==> config.mk <==
export PLATFORM = ihp-sg13g2
export DESIGN_NAME = alu_pipe_issue_ctrl
export DESIGN_NICKNAME = d
export VERILOG_FILES = /design/src/rtl/alu_pipe_issue_ctrl.sv
export SDC_FILE = /design/constraint.sdc
export NUM_CORES = 1
export LEC_CHECK = 0
export ABC_AREA = 1
export BUFFER_PORTS_ARGS = -buffer_cell sg13g2_buf_2
export CAP_MARGIN = 20
export CORE_MARGIN = 20
export CORE_UTILIZATION = 31
export DETAILED_ROUTE_END_ITERATION = 6
export SETUP_SLACK_MARGIN = 0.15
export SLEW_MARGIN = 20
export SYNTH_ARGS = -nofsm -noshare
export SYNTH_HDL_FRONTEND = slang
export SYNTH_SLANG_ARGS = --single-unit
==> constraint.sdc <==
create_clock -name clk1 -period 2.4 [get_ports clk1]
set_input_delay 0.36 -clock clk1 [delete_from_list [all_inputs] [get_ports clk1]]
set_output_delay 0.36 -clock clk1 [all_outputs]
set_load 0.05 [all_outputs]
==> src/rtl/alu_pipe_issue_ctrl.sv <==
// alu_pipe_issue_ctrl: in-order issue queue with a RAW scoreboard for the 4-stage ALU pipeline
module alu_pipe_issue_ctrl #(
    parameter int DEPTH  = 4,
    parameter int WB_LAT = 3
) (
    input  logic        clk1,
    input  logic        rst,
    input  logic        in_valid,
    output logic        in_ready,
    input  logic [3:0]  in_rs1,
    input  logic [3:0]  in_rs2,
    input  logic [3:0]  in_rd,
    input  logic [3:0]  in_func,
    input  logic [7:0]  in_addr,
    input  logic        hold,
    output logic        iss_valid,
    output logic [3:0]  iss_rs1,
    output logic [3:0]  iss_rs2,
    output logic [3:0]  iss_rd,
    output logic [3:0]  iss_func,
    output logic [7:0]  iss_addr,
    output logic        busy,
    output logic [15:0] stall_cnt
);
    localparam int AW = $clog2(DEPTH);
    logic [23:0]       mem_q [DEPTH];
    logic [23:0]       mem_d [DEPTH];
    logic [AW-1:0]     wr_ptr_q, wr_ptr_d, rd_ptr_q, rd_ptr_d;
    logic [AW:0]       count_q, count_d;
    logic [WB_LAT-1:0] sb_v_q, sb_v_d;
    logic [3:0]        sb_rd_q [WB_LAT];
    logic [3:0]        sb_rd_d [WB_LAT];
    logic [23:0]       iss_q, iss_d;
    logic              iss_valid_q, iss_valid_d;
    logic [15:0]       stall_q, stall_d;
    logic [23:0]       head;
    logic              accept, issue, hazard, nonempty;
    always_comb begin
        head = mem_q[rd_ptr_q];
        nonempty = count_q != '0;
        hazard = 1'b0;
        // The oldest entry is written back on this very edge, so it no longer blocks.
        for (int i = 0; i < WB_LAT - 1; i++)
            hazard = hazard | (sb_v_q[i] && (sb_rd_q[i] == head[23:20] || sb_rd_q[i] == head[19:16]));
        in_ready = !rst && count_q != (AW+1)'(DEPTH);
        accept = in_valid && in_ready;
        issue = nonempty && !hold && !hazard;
        mem_d = mem_q;
        if (accept)
            mem_d[wr_ptr_q] = {in_rs1, in_rs2, in_rd, in_func, in_addr};
        wr_ptr_d = wr_ptr_q + AW'(accept);
        rd_ptr_d = rd_ptr_q + AW'(issue);
        count_d = count_q + (AW+1)'(accept) - (AW+1)'(issue);
        sb_v_d = WB_LAT'({sb_v_q, issue});
        sb_rd_d = sb_rd_q;
        sb_rd_d[0] = head[15:12];
        for (int i = 1; i < WB_LAT; i++)
            sb_rd_d[i] = sb_rd_q[i-1];
        iss_valid_d = issue;
        iss_d = issue ? head : iss_q;
        stall_d = (nonempty && !hold && hazard && stall_q != 16'hFFFF) ? stall_q + 16'd1 : stall_q;
    end
    always_ff @(posedge clk1) begin
        if (rst) begin
            mem_q       <= '{default: '0};
            wr_ptr_q    <= '0;
            rd_ptr_q    <= '0;
            count_q     <= '0;
            sb_v_q      <= '0;
            sb_rd_q     <= '{default: '0};
            iss_q       <= '0;
            iss_valid_q <= 1'b0;
            stall_q     <= '0;
        end else begin
            mem_q       <= mem_d;
            wr_ptr_q    <= wr_ptr_d;
            rd_ptr_q    <= rd_ptr_d;
            count_q     <= count_d;
            sb_v_q      <= sb_v_d;
            sb_rd_q     <= sb_rd_d;
            iss_q       <= iss_d;
            iss_valid_q <= iss_valid_d;
            stall_q     <= stall_d;
        end
    end
    assign iss_valid = iss_valid_q;
    assign {iss_rs1, iss_rs2, iss_rd, iss_func, iss_addr} = iss_q;
    assign busy = nonempty || (|sb_v_q);
    assign stall_cnt = stall_q;
endmodule

==> ihp-sg13g2_excerpts/config.mk <==
# Some lines of ihp-sg13g2/config.mk
# The design's config.mk overrides what is set with ?=.
export DONT_USE_CELLS += \
sg13g2_lgcp_1 \
sg13g2_sighold \
sg13g2_slgcp_1 \
sg13g2_dfrbp_2
export IO_PLACER_V ?= Metal2
export IO_PLACER_H ?= Metal3
export MIN_ROUTING_LAYER    ?= Metal2
export MAX_ROUTING_LAYER    ?= Metal5
==> ihp-sg13g2_excerpts/tech.lef <==
# Some lines of ihp-sg13g2/lef/sg13g2_tech.lef
LAYER Metal2
  TYPE ROUTING ;
  DIRECTION VERTICAL ;
  PITCH 0.48 ;
  WIDTH 0.20 ;
END Metal2
LAYER Metal3
  TYPE ROUTING ;
  DIRECTION HORIZONTAL ;
  PITCH 0.42 ;
  WIDTH 0.20 ;
END Metal3
LAYER Metal4
  TYPE ROUTING ;
  DIRECTION VERTICAL ;
  PITCH 0.48 ;
  WIDTH 0.20 ;
END Metal4
LAYER Metal5
  TYPE ROUTING ;
  DIRECTION HORIZONTAL ;
  PITCH 0.42 ;
  WIDTH 0.20 ;
END Metal5
# Some lines of ihp-sg13g2/lef/sg13g2_stdcell.lef
SITE CoreSite
  CLASS CORE ;
  SIZE 0.48 BY 3.78 ;
END CoreSite
==> ihp-sg13g2_excerpts/setRC.tcl <==
# Some lines of ihp-sg13g2/setRC.tcl
# Resistance in kohm and capacitance in pF, per um of wire. Final timing uses extracted values instead.
set_layer_rc -layer Metal2 -resistance 2.53519E-03 -capacitance 1.69121E-04
set_layer_rc -layer Metal3 -resistance 1.54329E-03 -capacitance 1.82832E-04
set_layer_rc -layer Metal4 -resistance 6.31424E-04 -capacitance 1.66454E-04
set_layer_rc -layer Metal5 -resistance 6.84051E-04 -capacitance 8.57431E-05
set_wire_rc -signal -resistance 2.07259E-03 -capacitance 1.73072E-04
set_wire_rc -clock -resistance 2.48603E-03 -capacitance 1.44812E-04
==> ihp-sg13g2_excerpts/cells.lib <==
/* Parts of the Liberty data used for synthesis and timing (excerpt, values as in the source). It
   holds, for a selection of cell families, the type with the most total area after synthesis (run
   1). It also covers part of the worst setup path after synthesis (run 1). Delay tables are given
   for some arcs of that path, cut to the rows and columns near its slews and loads. The other
   tables are samples, cut to their first index points. Other cells, attributes and tables are
   omitted. */
/* ihp-sg13g2/lib/sg13g2_stdcell_typ_1p20V_25C.lib */
library (sg13g2_stdcell_typ_1p20V_25C) {
  delay_model : table_lookup;
  capacitive_load_unit (1,pf);
  leakage_power_unit : "1pW";
  time_unit : "1ns";
  voltage_unit : "1V";
  nom_temperature : 25;
  nom_voltage : 1.2;
  operating_conditions (sg13g2_stdcell_typ_1p20V_25C) {
    process : 1;
    temperature : 25;
    voltage : 1.2;
  }
  lu_table_template (TIMING_DELAY_7x7ds1) {
    variable_1 : input_net_transition;
    variable_2 : total_output_net_capacitance;
  }
  power_lut_template (passive_POWER_7x1ds1) {
    variable_1 : input_transition_time;
  }
  cell (sg13g2_a21oi_1) {
    area : 9.072;
    cell_leakage_power : 114.477;
    pin (Y) {
      direction : "output";
      function : "!((A1*A2)+B1)";
      timing () {
        related_pin : "A2";
        timing_sense : negative_unate;
        timing_type : combinational;
        cell_fall (TIMING_DELAY_7x7ds1) {
          index_1 ("0.0966, 0.174, 0.3294");
          index_2 ("0.001, 0.0234");
          values ( \
            "0.0725252, 0.175583", \
            "0.0914559, 0.207923", \
            "0.117786, 0.261257" \
          );
        }
      }
    }
    pin (A1) {
      direction : "input";
      capacitance : 0.00301392;
    }
    pin (A2) {
      direction : "input";
      capacitance : 0.00304949;
    }
    pin (B1) {
      direction : "input";
      capacitance : 0.00287829;
    }
  }
  cell (sg13g2_buf_1) {
    area : 7.2576;
    pin (X) {
      direction : "output";
      function : "A";
      timing () {
        related_pin : "A";
        timing_sense : positive_unate;
        timing_type : combinational;
        cell_rise (TIMING_DELAY_7x7ds1) {
          index_1 ("0.0966, 0.174, 0.3294");
          index_2 ("0.001, 0.0234, 0.039");
          values ( \
            "0.0829743, 0.149228, 0.192875", \
            "0.103788, 0.170779, 0.214343", \
            "0.132908, 0.202704, 0.246186" \
          );
        }
        cell_fall (TIMING_DELAY_7x7ds1) {
          index_1 ("0.0186, 0.0966, 0.174");
          index_2 ("0.001, 0.0234, 0.039");
          values ( \
            "0.0526983, 0.107891, 0.142774", \
            "0.0854813, 0.142136, 0.177085", \
            "0.105421, 0.163464, 0.198522" \
          );
        }
      }
    }
    pin (A) {
      direction : "input";
      capacitance : 0.00226339;
    }
  }
  cell (sg13g2_dfrbpq_1) {
    area : 48.9888;
    cell_leakage_power : 510.516;
    pin (Q) {
      direction : "output";
      function : "IQ";
    }
    pin (CLK) {
      direction : "input";
      capacitance : 0.00276968;
      internal_power () {
        rise_power (passive_POWER_7x1ds1) {
          index_1 ("0.0186, 0.0966, 0.174");
          values ( \
            "0.0110468, 0.0106605, 0.0106869" \
          );
        }
      }
    }
    pin (D) {
      direction : "input";
      capacitance : 0.00141962;
    }
    pin (RESET_B) {
      direction : "input";
      capacitance : 0.00508666;
    }
    ff (IQ,IQN) {
      clear : "RESET_B'";
      clocked_on : "CLK";
      next_state : "D";
    }
  }
  cell (sg13g2_inv_1) {
    area : 5.4432;
    pin (Y) {
      direction : "output";
      function : "!(A)";
      timing () {
        related_pin : "A";
        timing_sense : negative_unate;
        timing_type : combinational;
        cell_rise (TIMING_DELAY_7x7ds1) {
          index_1 ("0.0966, 0.174");
          index_2 ("0.001, 0.0234");
          values ( \
            "0.0398334, 0.127379", \
            "0.0494593, 0.16103" \
          );
        }
      }
    }
    pin (A) {
      direction : "input";
      capacitance : 0.00286745;
    }
  }
  cell (sg13g2_nand2_1) {
    area : 7.2576;
    cell_leakage_power : 81.2456;
    pin (Y) {
      direction : "output";
      function : "!(A*B)";
      timing () {
        related_pin : "A";
        timing_sense : negative_unate;
        timing_type : combinational;
        cell_fall (TIMING_DELAY_7x7ds1) {
          index_1 ("0.0186, 0.0966, 0.174, 0.3294, 0.6408");
          index_2 ("0.001, 0.0234, 0.039");
          values ( \
            "0.0301493, 0.124142, 0.187883", \
            "0.0529312, 0.165599, 0.230177", \
            "0.0657727, 0.201198, 0.27019", \
            "0.083334, 0.257155, 0.338092", \
            "0.108238, 0.339725, 0.442995" \
          );
        }
      }
    }
    pin (A) {
      direction : "input";
      capacitance : 0.00288593;
    }
    pin (B) {
      direction : "input";
      capacitance : 0.00297812;
    }
  }
  cell (sg13g2_nor2_1) {
    area : 7.2576;
    pin (Y) {
      direction : "output";
      function : "!(A+B)";
      timing () {
        related_pin : "B";
        timing_sense : negative_unate;
        timing_type : combinational;
        cell_rise (TIMING_DELAY_7x7ds1) {
          index_1 ("0.0186, 0.0966");
          index_2 ("0.001, 0.0234, 0.039");
          values ( \
            "0.0354437, 0.167884, 0.257977", \
            "0.0583183, 0.203188, 0.293381" \
          );
        }
      }
    }
    pin (A) {
      direction : "input";
      capacitance : 0.00304068;
    }
    pin (B) {
      direction : "input";
      capacitance : 0.00291906;
    }
  }
  cell (sg13g2_o21ai_1) {
    area : 9.072;
    cell_leakage_power : 126.64;
    pin (Y) {
      direction : "output";
      function : "!((A1+A2)*B1)";
    }
    pin (A1) {
      direction : "input";
      capacitance : 0.00337155;
    }
    pin (A2) {
      direction : "input";
      capacitance : 0.0033406;
    }
    pin (B1) {
      direction : "input";
      capacitance : 0.00320963;
    }
  }
}
---- Cells and area after synthesis (run 1), for the excerpt's cell types ----
cells by type
  cell type         count  area (sq um)
  dfrbpq_1          154    7544.3
  o21ai_1           144    1306.4
  a21oi_1           137    1242.9
  nand2_1           106    769.3
  inv_1             118    642.3
  buf_1             49     355.6
  nor2_1            34     246.8
  other types (25)  131    1498.1
  all cells         873    13605.6

---- Worst setup path after synthesis (run 1), arc by arc ----
No wires, ideal clock.
launch
  path kind ............................... input-to-reg
  input arrival ........................... 0.3600 ns
arcs
  cell type  pins     transitions   input slew (ns)  load (pF)  cell delay (ns)  output arrival (ns)
  buf_1      A to X   fall to fall  0.0000           0.0216     0.0953           0.4553
  a21oi_1    B1 to Y  fall to rise  0.0744           0.0529     0.3746           0.8299
  nand2_1    A to Y   rise to fall  0.4566           0.0108     0.1795           1.0094
  inv_1      A to Y   fall to rise  0.1427           0.0120     0.0957           1.1051
  nand2_1    A to Y   rise to fall  0.0779           0.0057     0.0700           1.1751
  nor2_1     B to Y   fall to rise  0.0544           0.0092     0.0964           1.2714
  buf_1      A to X   rise to rise  0.0982           0.0340     0.1794           1.4508
  buf_1      A to X   rise to rise  0.1468           0.0310     0.1843           1.6352
  a21oi_1    A2 to Y  rise to fall  0.1348           0.0014     0.0840           1.7192
at the end point
  arrival time ............................ 1.7192 ns
  required time ........................... 2.2739 ns
  slack ................................... 0.5547 ns

==> flow_metrics.py, run 1 <==
metrics = {
    "run_status": {
        "status": "finished with violations",
        "violations": "fanout limit",
    },
    "logic_synthesis": {
        "synthTopCellsByArea": "dfrbpq_1 55%, o21ai_1 9.6%, a21oi_1 9.1%",
        "ys_warn_count": 1,
        "syn_area_um2": 13600,
        "ys_types": 32,
        "yosys.area.top_type_share_pct": 55.4,
        "ys_seq_area_share_pct": 55.4,
        "synth_top_cell_by_area": "dfrbpq_1",
        "yosysMostFrequentCell": "dfrbpq_1",
        "synthCells": 873,
        "synth.avg_cell_area_um2": 15.6,
        "ys_ff_latch": 154,
        "synthTopCellsByCount": "154 x dfrbpq_1, 144 x o21ai_1, 137 x a21oi_1",
        "ys.flop_type": "dfrbpq_1",
    },
    "placed_design": {
        "dp.cells": 1131,
        "dp_hpwl_mm": 20.5,
        "place_congestion": 0.489,
        "place_area_um2": 15500,
        "io_buffers": 70,
        "post-place-ws_ns": 0.327,
    },
    "sta": {
        "rsz0062_at_grt": "false",
        "tightestPinTransition_ns": 0.265,
        "clock_skew_ns": 0.0100,
        "hold_viol": 0,
        "drv_fanout": 1,
        "max_freq_ghz": 0.507,
        "fin_crit_ns": 1.97,
        "setup-violations-final": 0,
        "finalCritPeriodShare_pct": 82.1,
        "setup_ws_ns": 0.429,
        "maxSlewViolCount": 0,
        "maxSlewHeadroom_pct": 89.4,
        "fin_setup_tns_ns": 0,
    },
    "die": {
        "dieArea_um2": 62300,
        "initial_utilization_pct": 31.9,
        "fp.coreArea_um2": 42700,
        "num_rows": 54,
        "die_h_um": 250,
        "fp.dieW_um": 250,
        "io_pins": 71,
        "tap_cells": 0,
    },
    "worst_setup_path": {
        "crit_top_cell": "nand2_1",
        "critPathBufInv": 4,
        "cp-end-kind": "register",
        "path_delay_family": "simple AND/OR/NAND/NOR gates",
        "arrival_ns": 2.23,
        "cp_cell_sequence": "inv_4 -> buf_1 -> nand2_1 -> nand3_1 -> nand2_1 -> xnor2_1 -> nor2_1 -> nand2_1 -> nand2_1 -> nand2_1 -> nand2_1 -> nand2_1 -> inv_1 -> nand2_2 -> o21ai_1 -> buf_2 -> nand3_1 -> nand2_1 -> and2_1",
        "slowest_delay_ns": 0.22,
        "start_kind": "register",
        "crit_fanout": 8,
        "crit_type": "reg -> reg",
        "cp_slowest_cell": "dfrbpq_1",
        "cp.required_ns": 2.66,
    },
    "clocking": {
        "root_buffer": "buf_8",
        "cts_tree": "built",
        "clockBufferDepth": 3,
        "clk_pin_slew_worst_paths_ns": 0.03,
        "cts_max_level": 5,
        "post_cts.repair.setup_buffers": 0,
        "clock_sinks": 154,
        "numCtsBuffers": 49,
        "hold_buffers": 0,
        "insertion_delay_ns": 0.37,
    },
    "cells_and_area": {
        "layout-drive-gt1-share_pct": 12.8,
        "postLayoutCellArea_um2": 17000,
        "area_growth_pct": 25.2,
        "nNetsFinal": 1210,
        "final_cells": 1186,
        "diodes": 0,
    },
    "flow_run": {
        "drv_cap": 0,
    },
    "global_routing": {
        "grt_pass1_vias": 6458,
        "grt.total_usage_pct": 5.72,
        "grt_max_degree": 17,
        "antenna_found_initial": 0,
        "grt_pass1_wl_mm": 41.6,
        "gr-total-overflow": 0,
    },
    "pwr": {
        "p_leak_nw": 1680,
        "power_mw": 8.17,
        "ir_drop_v": 0.00813,
        "powerDensity_nw_per_um2": 480,
    },
    "route": {
        "first_iter_violations": 275,
        "drc_errors": 0,
        "wire_per_inst_um": 22.2,
        "ant_nets": 0,
        "vias": 6214,
        "wl_mm": 26.3,
        "first_pass_iters": 4,
        "via_per_inst": 5.24,
    },
    "hold_path": {
        "holdCritPathClass": "in -> reg",
    },
}
[final timing paths]
path / to / slack [ns] / depth (start not counted) / start
worst min register to register: sb_v_q[2] / 0.28 / 1 / sb_v_q[1]
worst min-delay path: mem_q[1] / 0.19 / 3 / in_addr[1]
worst max-delay path: stall_cnt[3] / 0.43 / 19 / rd_ptr_q[0]
worst max register to register: stall_cnt[3] / 0.43 / 19 / rd_ptr_q[0]
[layout make-up]
class,instances,area [um2]
fill,2703,25700
sequential,154,7540
multi-input combinational,537,4800
clock buffer,49,1500
timing repair buffer,165,1350
tie,154,1120
inverter,121,679
clock inverter,6,32.7
[worst reg2reg max path: stages, from the launching register on]
cell and delay [ns]:
dfrbpq_1 0.22, inv_4 0.05, buf_1 0.15, nand2_1 0.08, nand3_1 0.05, nand2_1 0.13
xnor2_1 0.13, nor2_1 0.08, nand2_1 0.07, nand2_1 0.05, nand2_1 0.07, nand2_1 0.05
nand2_1 0.09, inv_1 0.07, nand2_2 0.06, o21ai_1 0.06, buf_2 0.19, nand3_1 0.13
nand2_1 0.06, and2_1 0.08
[power breakdown]
part | switching (mW) | internal [mW]
logic | 0.931 | 0.440
registers | 0.0993 | 3.83
clock network | 0.882 | 1.98
[per-stage QoR]
step | util, % | hold slack, ns
after floorplan | - | 0.266
after global placement | 36.3 | 0.276
after detailed placement | 36.3 | 0.275
after CTS | 39.9 | 0.163
after global routing | 39.9 | 0.163
final | 39.9 | 0.187
[per-layer routing]
metal   global-route usage [%]  up-vias  wire length [um]
Metal3                    9.69       69             12000
Metal2                    13.6     2678             13900
Metal5                       0        -                 0
Metal1                       -     3467                 -
Metal4                       0        0               342
[flip-flops by register name (all words and copies together) (netlist names)]
signal	flops
wr_ptr_q	2
mem_q	96
sb_v_q	3
rd_ptr_q	2
stall_cnt	16
sb_rd_d	8
count_q	3
iss_q	24
[placed cells by master, fill, tap and decap left out, types with 2 or more instances in the layout]
master    instances
dfrbpq_1        154
tiehi           154
o21ai_1         144
a21oi_1         137
inv_1           124
nand2_1         106
buf_1            85
buf_2            78
nand3_1          36
nor2_1           34
buf_8            33
a22oi_1          16
buf_16           16
nor2b_1          14
xnor2_1          11
nor3_1           10
nand2_2           6
a21oi_2           5
nor3_2            3
nor2_2            3
nand4_1           2
nor2b_2           2
and2_1            2
nand2b_1          2
buf_4             2
[logic make-up (layout without fill, tap and decap cells)]
kind of cell           after synthesis  count (layout)  share of synthesized area [%]
other                                1             154                         0.0533
flip-flops                         154             154                           55.4
AND/OR/NAND/NOR                    223             223                           13.5
AO/OA/AOI/OAI                      302             302                           20.5
XOR/XNOR                            12              12                           1.28
buffers and inverters              181             341                           9.21
[what timing repair did]
item	in CTS	in global routing
endpoints found under the hold margin	0	0
setup endpoints to repair	0	9
resized for setup	0	1
Note: power is estimated with default switching activity, not from simulation.
==> run 2: changes to the inputs <==
Clock period 2.4 ns to 1.74 ns, I/O delays scaled along.
==> run 2 against run 1 <==
The flow finishes with violations (fanout limit, setup timing). Power is 46% higher. Combinational power up 85%. Critical path depth grew 3. Critical path type unchanged. Largest power group unchanged.
==> flow_metrics.py, run 2 (same netlist as run 1, synthesis figures left out) <==
metrics = {
    "placed_design": {
        "dp.cells": 1159,
        "dp_hpwl_mm": 21.4,
        "io_buffers": 70,
        "place_congestion": 0.477,
        "post-place-ws_ns": -0.143,
    },
    "cells_and_area": {
        "layout_common_cells": "154 x tiehi, 151 x buf_1, 149 x dfrbpq_1, 144 x o21ai_1, 131 x a21oi_1",
        "largest_reg_flops": 96,
        "diodes": 0,
        "layout_commonest_cell": "tiehi",
        "regMostFlops": "mem_q",
        "area_growth_pct": 35.8,
        "nNetsFinal": 1311,
        "final_cells": 1287,
        "layout-drive-gt1-share_pct": 19.9,
    },
    "sta": {
        "finalCritPeriodShare_pct": 111,
        "clock_skew_ns": 0.00731,
        "setup-violations-final": 5,
        "rsz0062_at_grt": "true",
        "max_freq_ghz": 0.520,
        "maxSlewHeadroom_pct": 90.7,
        "maxSlewViolCount": 0,
        "fin_crit_ns": 1.92,
        "tightestPinTransition_ns": 0.232,
        "drv_fanout": 1,
        "hold_viol": 0,
        "setup_ws_ns": -0.183,
    },
    "clocking": {
        "cts_max_level": 5,
        "insertion_delay_ns": 0.37,
        "clk_pin_slew_worst_paths_ns": 0.03,
        "clock_sinks": 154,
        "root_buffer": "buf_8",
        "cts_tree": "built",
        "clockBufferDepth": 3,
        "hold_buffers": 0,
        "numCtsBuffers": 49,
    },
    "pwr": {
        "p_seq_share_pct": 45.4,
        "swShare_pct": 24.1,
        "p_leak_nw": 1620,
        "powerDensity_nw_per_um2": 646,
        "p_clk_share_pct": 33.4,
        "ir_drop_v": 0.0152,
        "p_comb_share_pct": 21.2,
        "p_int_mw": 9.06,
        "power.switching_mw": 2.88,
    },
    "route": {
        "wire_per_inst_um": 22.8,
        "first_pass_iters": 4,
        "dr_wl_metal4_um": 447,
        "wl_metal2_mm": 16.6,
        "via_per_inst": 5.23,
        "vias": 6735,
        "drc_errors": 0,
        "wl_mm": 29.3,
        "first_iter_violations": 310,
        "ant_nets": 0,
        "route.metal3.wl_mm": 12.3,
    },
    "die": {
        "fp.dieW_um": 250,
        "tap_cells": 0,
        "fp.coreArea_um2": 42700,
        "io_pins": 71,
        "initial_utilization_pct": 31.9,
        "num_rows": 54,
        "dieArea_um2": 62300,
        "die_h_um": 250,
    },
    "run_status": {
        "violations": "fanout limit, setup timing",
        "status": "finished with violations",
    },
    "worst_setup_path": {
        "crit_type": "reg -> reg",
        "crit_fanout": 2,
        "cp.required_ns": 1.99,
        "start_kind": "register",
        "arrival_ns": 2.17,
        "cp-end-kind": "register",
    },
    "global_routing": {
        "antenna_found_initial": 0,
        "grt_max_degree": 17,
        "grt_pass1_vias": 6827,
        "gr-total-overflow": 0,
        "grt.total_usage_pct": 6.20,
        "grt_pass1_wl_mm": 45.1,
    },
    "hold_path": {
        "holdCritPathClass": "in -> reg",
    },
    "flow_run": {
        "drv_cap": 0,
    },
}
-- run 2: worst max-delay path, stage by stage, from the launching register on --
cell and delay, ns:
dfrbpq_2 0.19, nand2_2 0.06, nor3_2 0.10, nand2_2 0.08, nor2_2 0.08, nand4_1 0.16
buf_1 0.12, buf_1 0.07, buf_1 0.07, buf_1 0.07, buf_1 0.06, buf_1 0.06
buf_1 0.07, buf_1 0.07, buf_1 0.07, buf_1 0.06, buf_1 0.07, buf_1 0.08
buf_1 0.07, buf_2 0.08, inv_2 0.03, a21oi_2 0.05, nor2b_1 0.05
-- run 2: worst paths after layout --
kind	from	end	slack (ns)	depth (start not counted)
max	stall_cnt[0]	stall_cnt[9]	-0.18	22
max reg2reg	stall_cnt[0]	stall_cnt[9]	-0.18	22
min reg2reg	mem_q[59]	mem_q[59]	0.29	2
min	in_addr[2]	mem_q[2]	0.09	3
-- run 2: timing repair --
item / CTS / global route
gates resized for setup: 38 / 62
setup buffers: 47 / 26
pin swaps: 11 / 24
endpoints found under the setup margin: 44 / 86
-- run 2: metrics by stage --
stage               util (%)  setup TNS (ns)  total power [mW]  instance area (um2)  hold WS [ns]
floorplan                  -               0              6.86                14700         0.266
global placement        37.1          -0.806              7.49                15900         0.278
detailed placement      37.1           -2.97              7.52                15900         0.283
CTS                     42.0               0              11.7                17900        0.0675
global route            43.3           -2.41              12.4                18500        0.0709
finish                  43.3          -0.526              11.9                18500        0.0892
-- run 2: power by group through the flow --
stage                     sequential (mW)  combinational [mW]  clock [mW]
after CTS                            5.43                2.23        4.02
after global routing                 5.46                2.75        4.19
after detailed placement             5.47                2.05           0
after floorplan                      5.68                1.18           0
after global placement               5.46                2.03           0
final                                5.43                2.53        3.98
-- run 2: final cells by class --
class,count,area [um2]
flip-flops and latches,154,7550
clock inverters,6,32.7
clock buffers,49,1500
tie cells,154,1120
repair buffers,266,2540
fillers,2654,24200
multi-input cells,537,5040
inverters,121,695
-- run 2: metal layers --
layer   share of wire, %  up-vias  global-route usage [%]
Metal4               1.5        0                       0
Metal2                57     2970                    15.7
Metal5                 0        -                       0
Metal3                42       92                    9.74
Metal1                 -     3673                       -
==> run 3: changes to the inputs <==
Settings changed: SETUP_SLACK_MARGIN 0.15 to 0.05.
==> run 3 against run 2 <==
The run still ends with fanout limit, setup timing unresolved. Global-route usage fell by 0.13 points. First-iteration DRC count fell by 3.9%. Non-clock buffer count fell by 10. Utilization fell by 0.68 points. Sequential share of layout area rose by 0.66 points. Sequential power barely moved. Cell count fell by 0.78%. Setup slack improved by 0.16 ns. Clock power barely moved. Critical endpoint is now stall_cnt[3]. Maximum frequency rose by 9.2%. Combinational power fell by 4%. Power fell by 1.3%.
==> flow_metrics.py, run 3 (same netlist as run 1, synthesis figures left out) <==
metrics = {
    "run_status": {
        "status": "finished with violations",
        "violations": "fanout limit, setup timing",
    },
    "flow_run": {
        "drv_cap": 0,
    },
    "clocking": {
        "numCtsBuffers": 49,
        "clockBufferDepth": 3,
        "cts_tree": "built",
        "root_buffer": "buf_8",
        "clock_sinks": 154,
        "hold_buffers": 0,
        "insertion_delay_ns": 0.37,
        "cts_max_level": 5,
        "clk_pin_slew_worst_paths_ns": 0.03,
    },
    "die": {
        "fp.dieW_um": 250,
        "tap_cells": 0,
        "io_pins": 71,
        "initial_utilization_pct": 31.9,
        "die_h_um": 250,
        "num_rows": 54,
        "dieArea_um2": 62300,
        "fp.coreArea_um2": 42700,
    },
    "pwr": {
        "p_clk_share_pct": 33.5,
        "p_comb_share_pct": 20.5,
        "power.switching_mw": 2.81,
        "p_leak_nw": 1640,
        "p_seq_share_pct": 46.0,
        "power_mw": 11.8,
        "powerDensity_nw_per_um2": 648,
        "swShare_pct": 23.8,
        "ir_drop_v": 0.0113,
        "p_int_mw": 8.98,
    },
    "worst_setup_path": {
        "start_kind": "register",
        "slowest_delay_ns": 0.19,
        "cp-end-kind": "register",
        "cp.required_ns": 1.99,
        "crit_type": "reg -> reg",
        "crit_fanout": 8,
        "cp_cell_sequence": "buf_8 -> inv_8 -> buf_16 -> nand2_2 -> nand3_1 -> buf_4 -> nand2_2 -> nand2_2 -> nand2_2 -> nor2_2 -> nand2_2 -> nand2_2 -> nand2_2 -> nand2_2 -> nand2_2 -> o21ai_1 -> buf_8 -> nand3_1 -> nand2_1 -> and2_1",
        "crit_top_cell": "nand2_2",
        "path_delay_family": "simple AND/OR/NAND/NOR gates",
        "arrival_ns": 2.02,
        "cp_slowest_cell": "dfrbpq_2",
        "critPathBufInv": 5,
    },
    "cells_and_area": {
        "diodes": 0,
        "area_growth_pct": 33.7,
        "final_cells": 1277,
        "regMostFlops": "mem_q",
        "finish.utilization_pct": 42.6,
        "largest_reg_flops": 96,
        "layout_common_cells": "154 x tiehi, 150 x buf_1, 148 x dfrbpq_1, 144 x o21ai_1, 131 x a21oi_1",
        "nNetsFinal": 1301,
        "layout-drive-gt1-share_pct": 18.2,
        "layout_commonest_cell": "tiehi",
    },
    "route": {
        "drc_errors": 0,
        "top_layer": "Metal5",
        "first_pass_iters": 4,
        "via_per_inst": 5.20,
        "wire_per_inst_um": 22.0,
        "route.metal3.wl_mm": 12.4,
        "dr_wl_metal4_um": 510,
        "ant_nets": 0,
        "wl_mm": 28.0,
        "vias": 6645,
        "wl_metal2_mm": 15.1,
        "first_iter_violations": 298,
    },
    "sta": {
        "finalCritPeriodShare_pct": 101,
        "setup-violations-final": 4,
        "drv_fanout": 1,
        "max_freq_ghz": 0.568,
        "hold_viol": 0,
        "tightestPinTransition_ns": 0.259,
        "hold_slack_ns": 0.0852,
        "rsz0062_at_grt": "true",
        "maxSlewViolCount": 0,
        "clock_skew_ns": 0.0102,
        "setup_ws_ns": -0.0215,
        "fin_crit_ns": 1.76,
        "maxSlewHeadroom_pct": 89.7,
    },
    "global_routing": {
        "grt_pass1_wl_mm": 44.1,
        "grt.total_usage_pct": 6.07,
        "grt_max_degree": 17,
        "gr-total-overflow": 0,
        "antenna_found_initial": 0,
        "grt_pass1_vias": 6935,
    },
    "placed_design": {
        "io_buffers": 70,
        "dp.cells": 1158,
        "place_congestion": 0.483,
        "post-place-ws_ns": -0.141,
        "dp_hpwl_mm": 20.8,
    },
    "hold_path": {
        "holdCritPathClass": "in -> reg",
    },
}
-- run 3: changes by cell type in the layout (fill, tap and decap cells not counted), moves of 4 or more --
cell	change
nand2_2	-4
buf_8	-5
buf_4	+5
inv_2	-4
buf_2	-6
nand2_1	+4
-- run 3: path summary, 6_finish.rpt --
kind	start	endpoint	slack, ns	depth (start not counted)
worst min register to register	mem_q[95]	mem_q[95]	0.29	2
worst max-delay path	rd_ptr_q[0]	stall_cnt[3]	-0.02	20
worst min-delay path	in_addr[4]	mem_q[4]	0.09	3
worst max register to register	rd_ptr_q[0]	stall_cnt[3]	-0.02	20
-- run 3: repair_timing --
action,in CTS,in global routing
setup buffers,67,11
setup endpoints to repair,32,45
gates cloned,0,0
resized for setup,32,40
pin swaps,14,21
-- run 3: area by class of cell --
| class | instances | area (um2) |
|---|---|---|
| sequential | 154 | 7560 |
| inverter | 121 | 700 |
| multi-input combinational | 537 | 4980 |
| tie | 154 | 1120 |
| fill | 2613 | 24500 |
| timing repair buffer | 256 | 2300 |
| clock inverter | 6 | 32.7 |
| clock buffer | 49 | 1500 |
-- run 3: per-stage QoR --
stage	TNS [ns]	cell area (um2)
detailed placement	-2.37	15800
CTS	0	18000
global placement	-1.91	15800
floorplan	0	14700
finish	-0.0427	18200
global route	-4.20	18200
-- run 3: power by group through the flow --
stage | logic [mW] | clock network, mW | registers (mW)
6_report | 2.42 | 3.95 | 5.42
5_1_grt | 2.65 | 4.18 | 5.45
4_1_cts | 2.28 | 4.00 | 5.42
3_5_place_dp | 2.05 | 0 | 5.46
3_3_place_gp | 2.04 | 0 | 5.45
2_1_floorplan | 1.18 | 0 | 5.68
-- run 3: tightest hold or removal path, stage by stage --
cell and delay [ns]:
buf_2 0.07, inv_1 0.03, a21oi_1 0.05
-- run 3: metal layers --
metal / vias to the layer above / track usage [%]
Metal2: 2909 / 14.7
Metal3: 89 / 9.99
Metal4: 2 / 0.0422
Metal1: 3645 / -
Metal5: - / 0
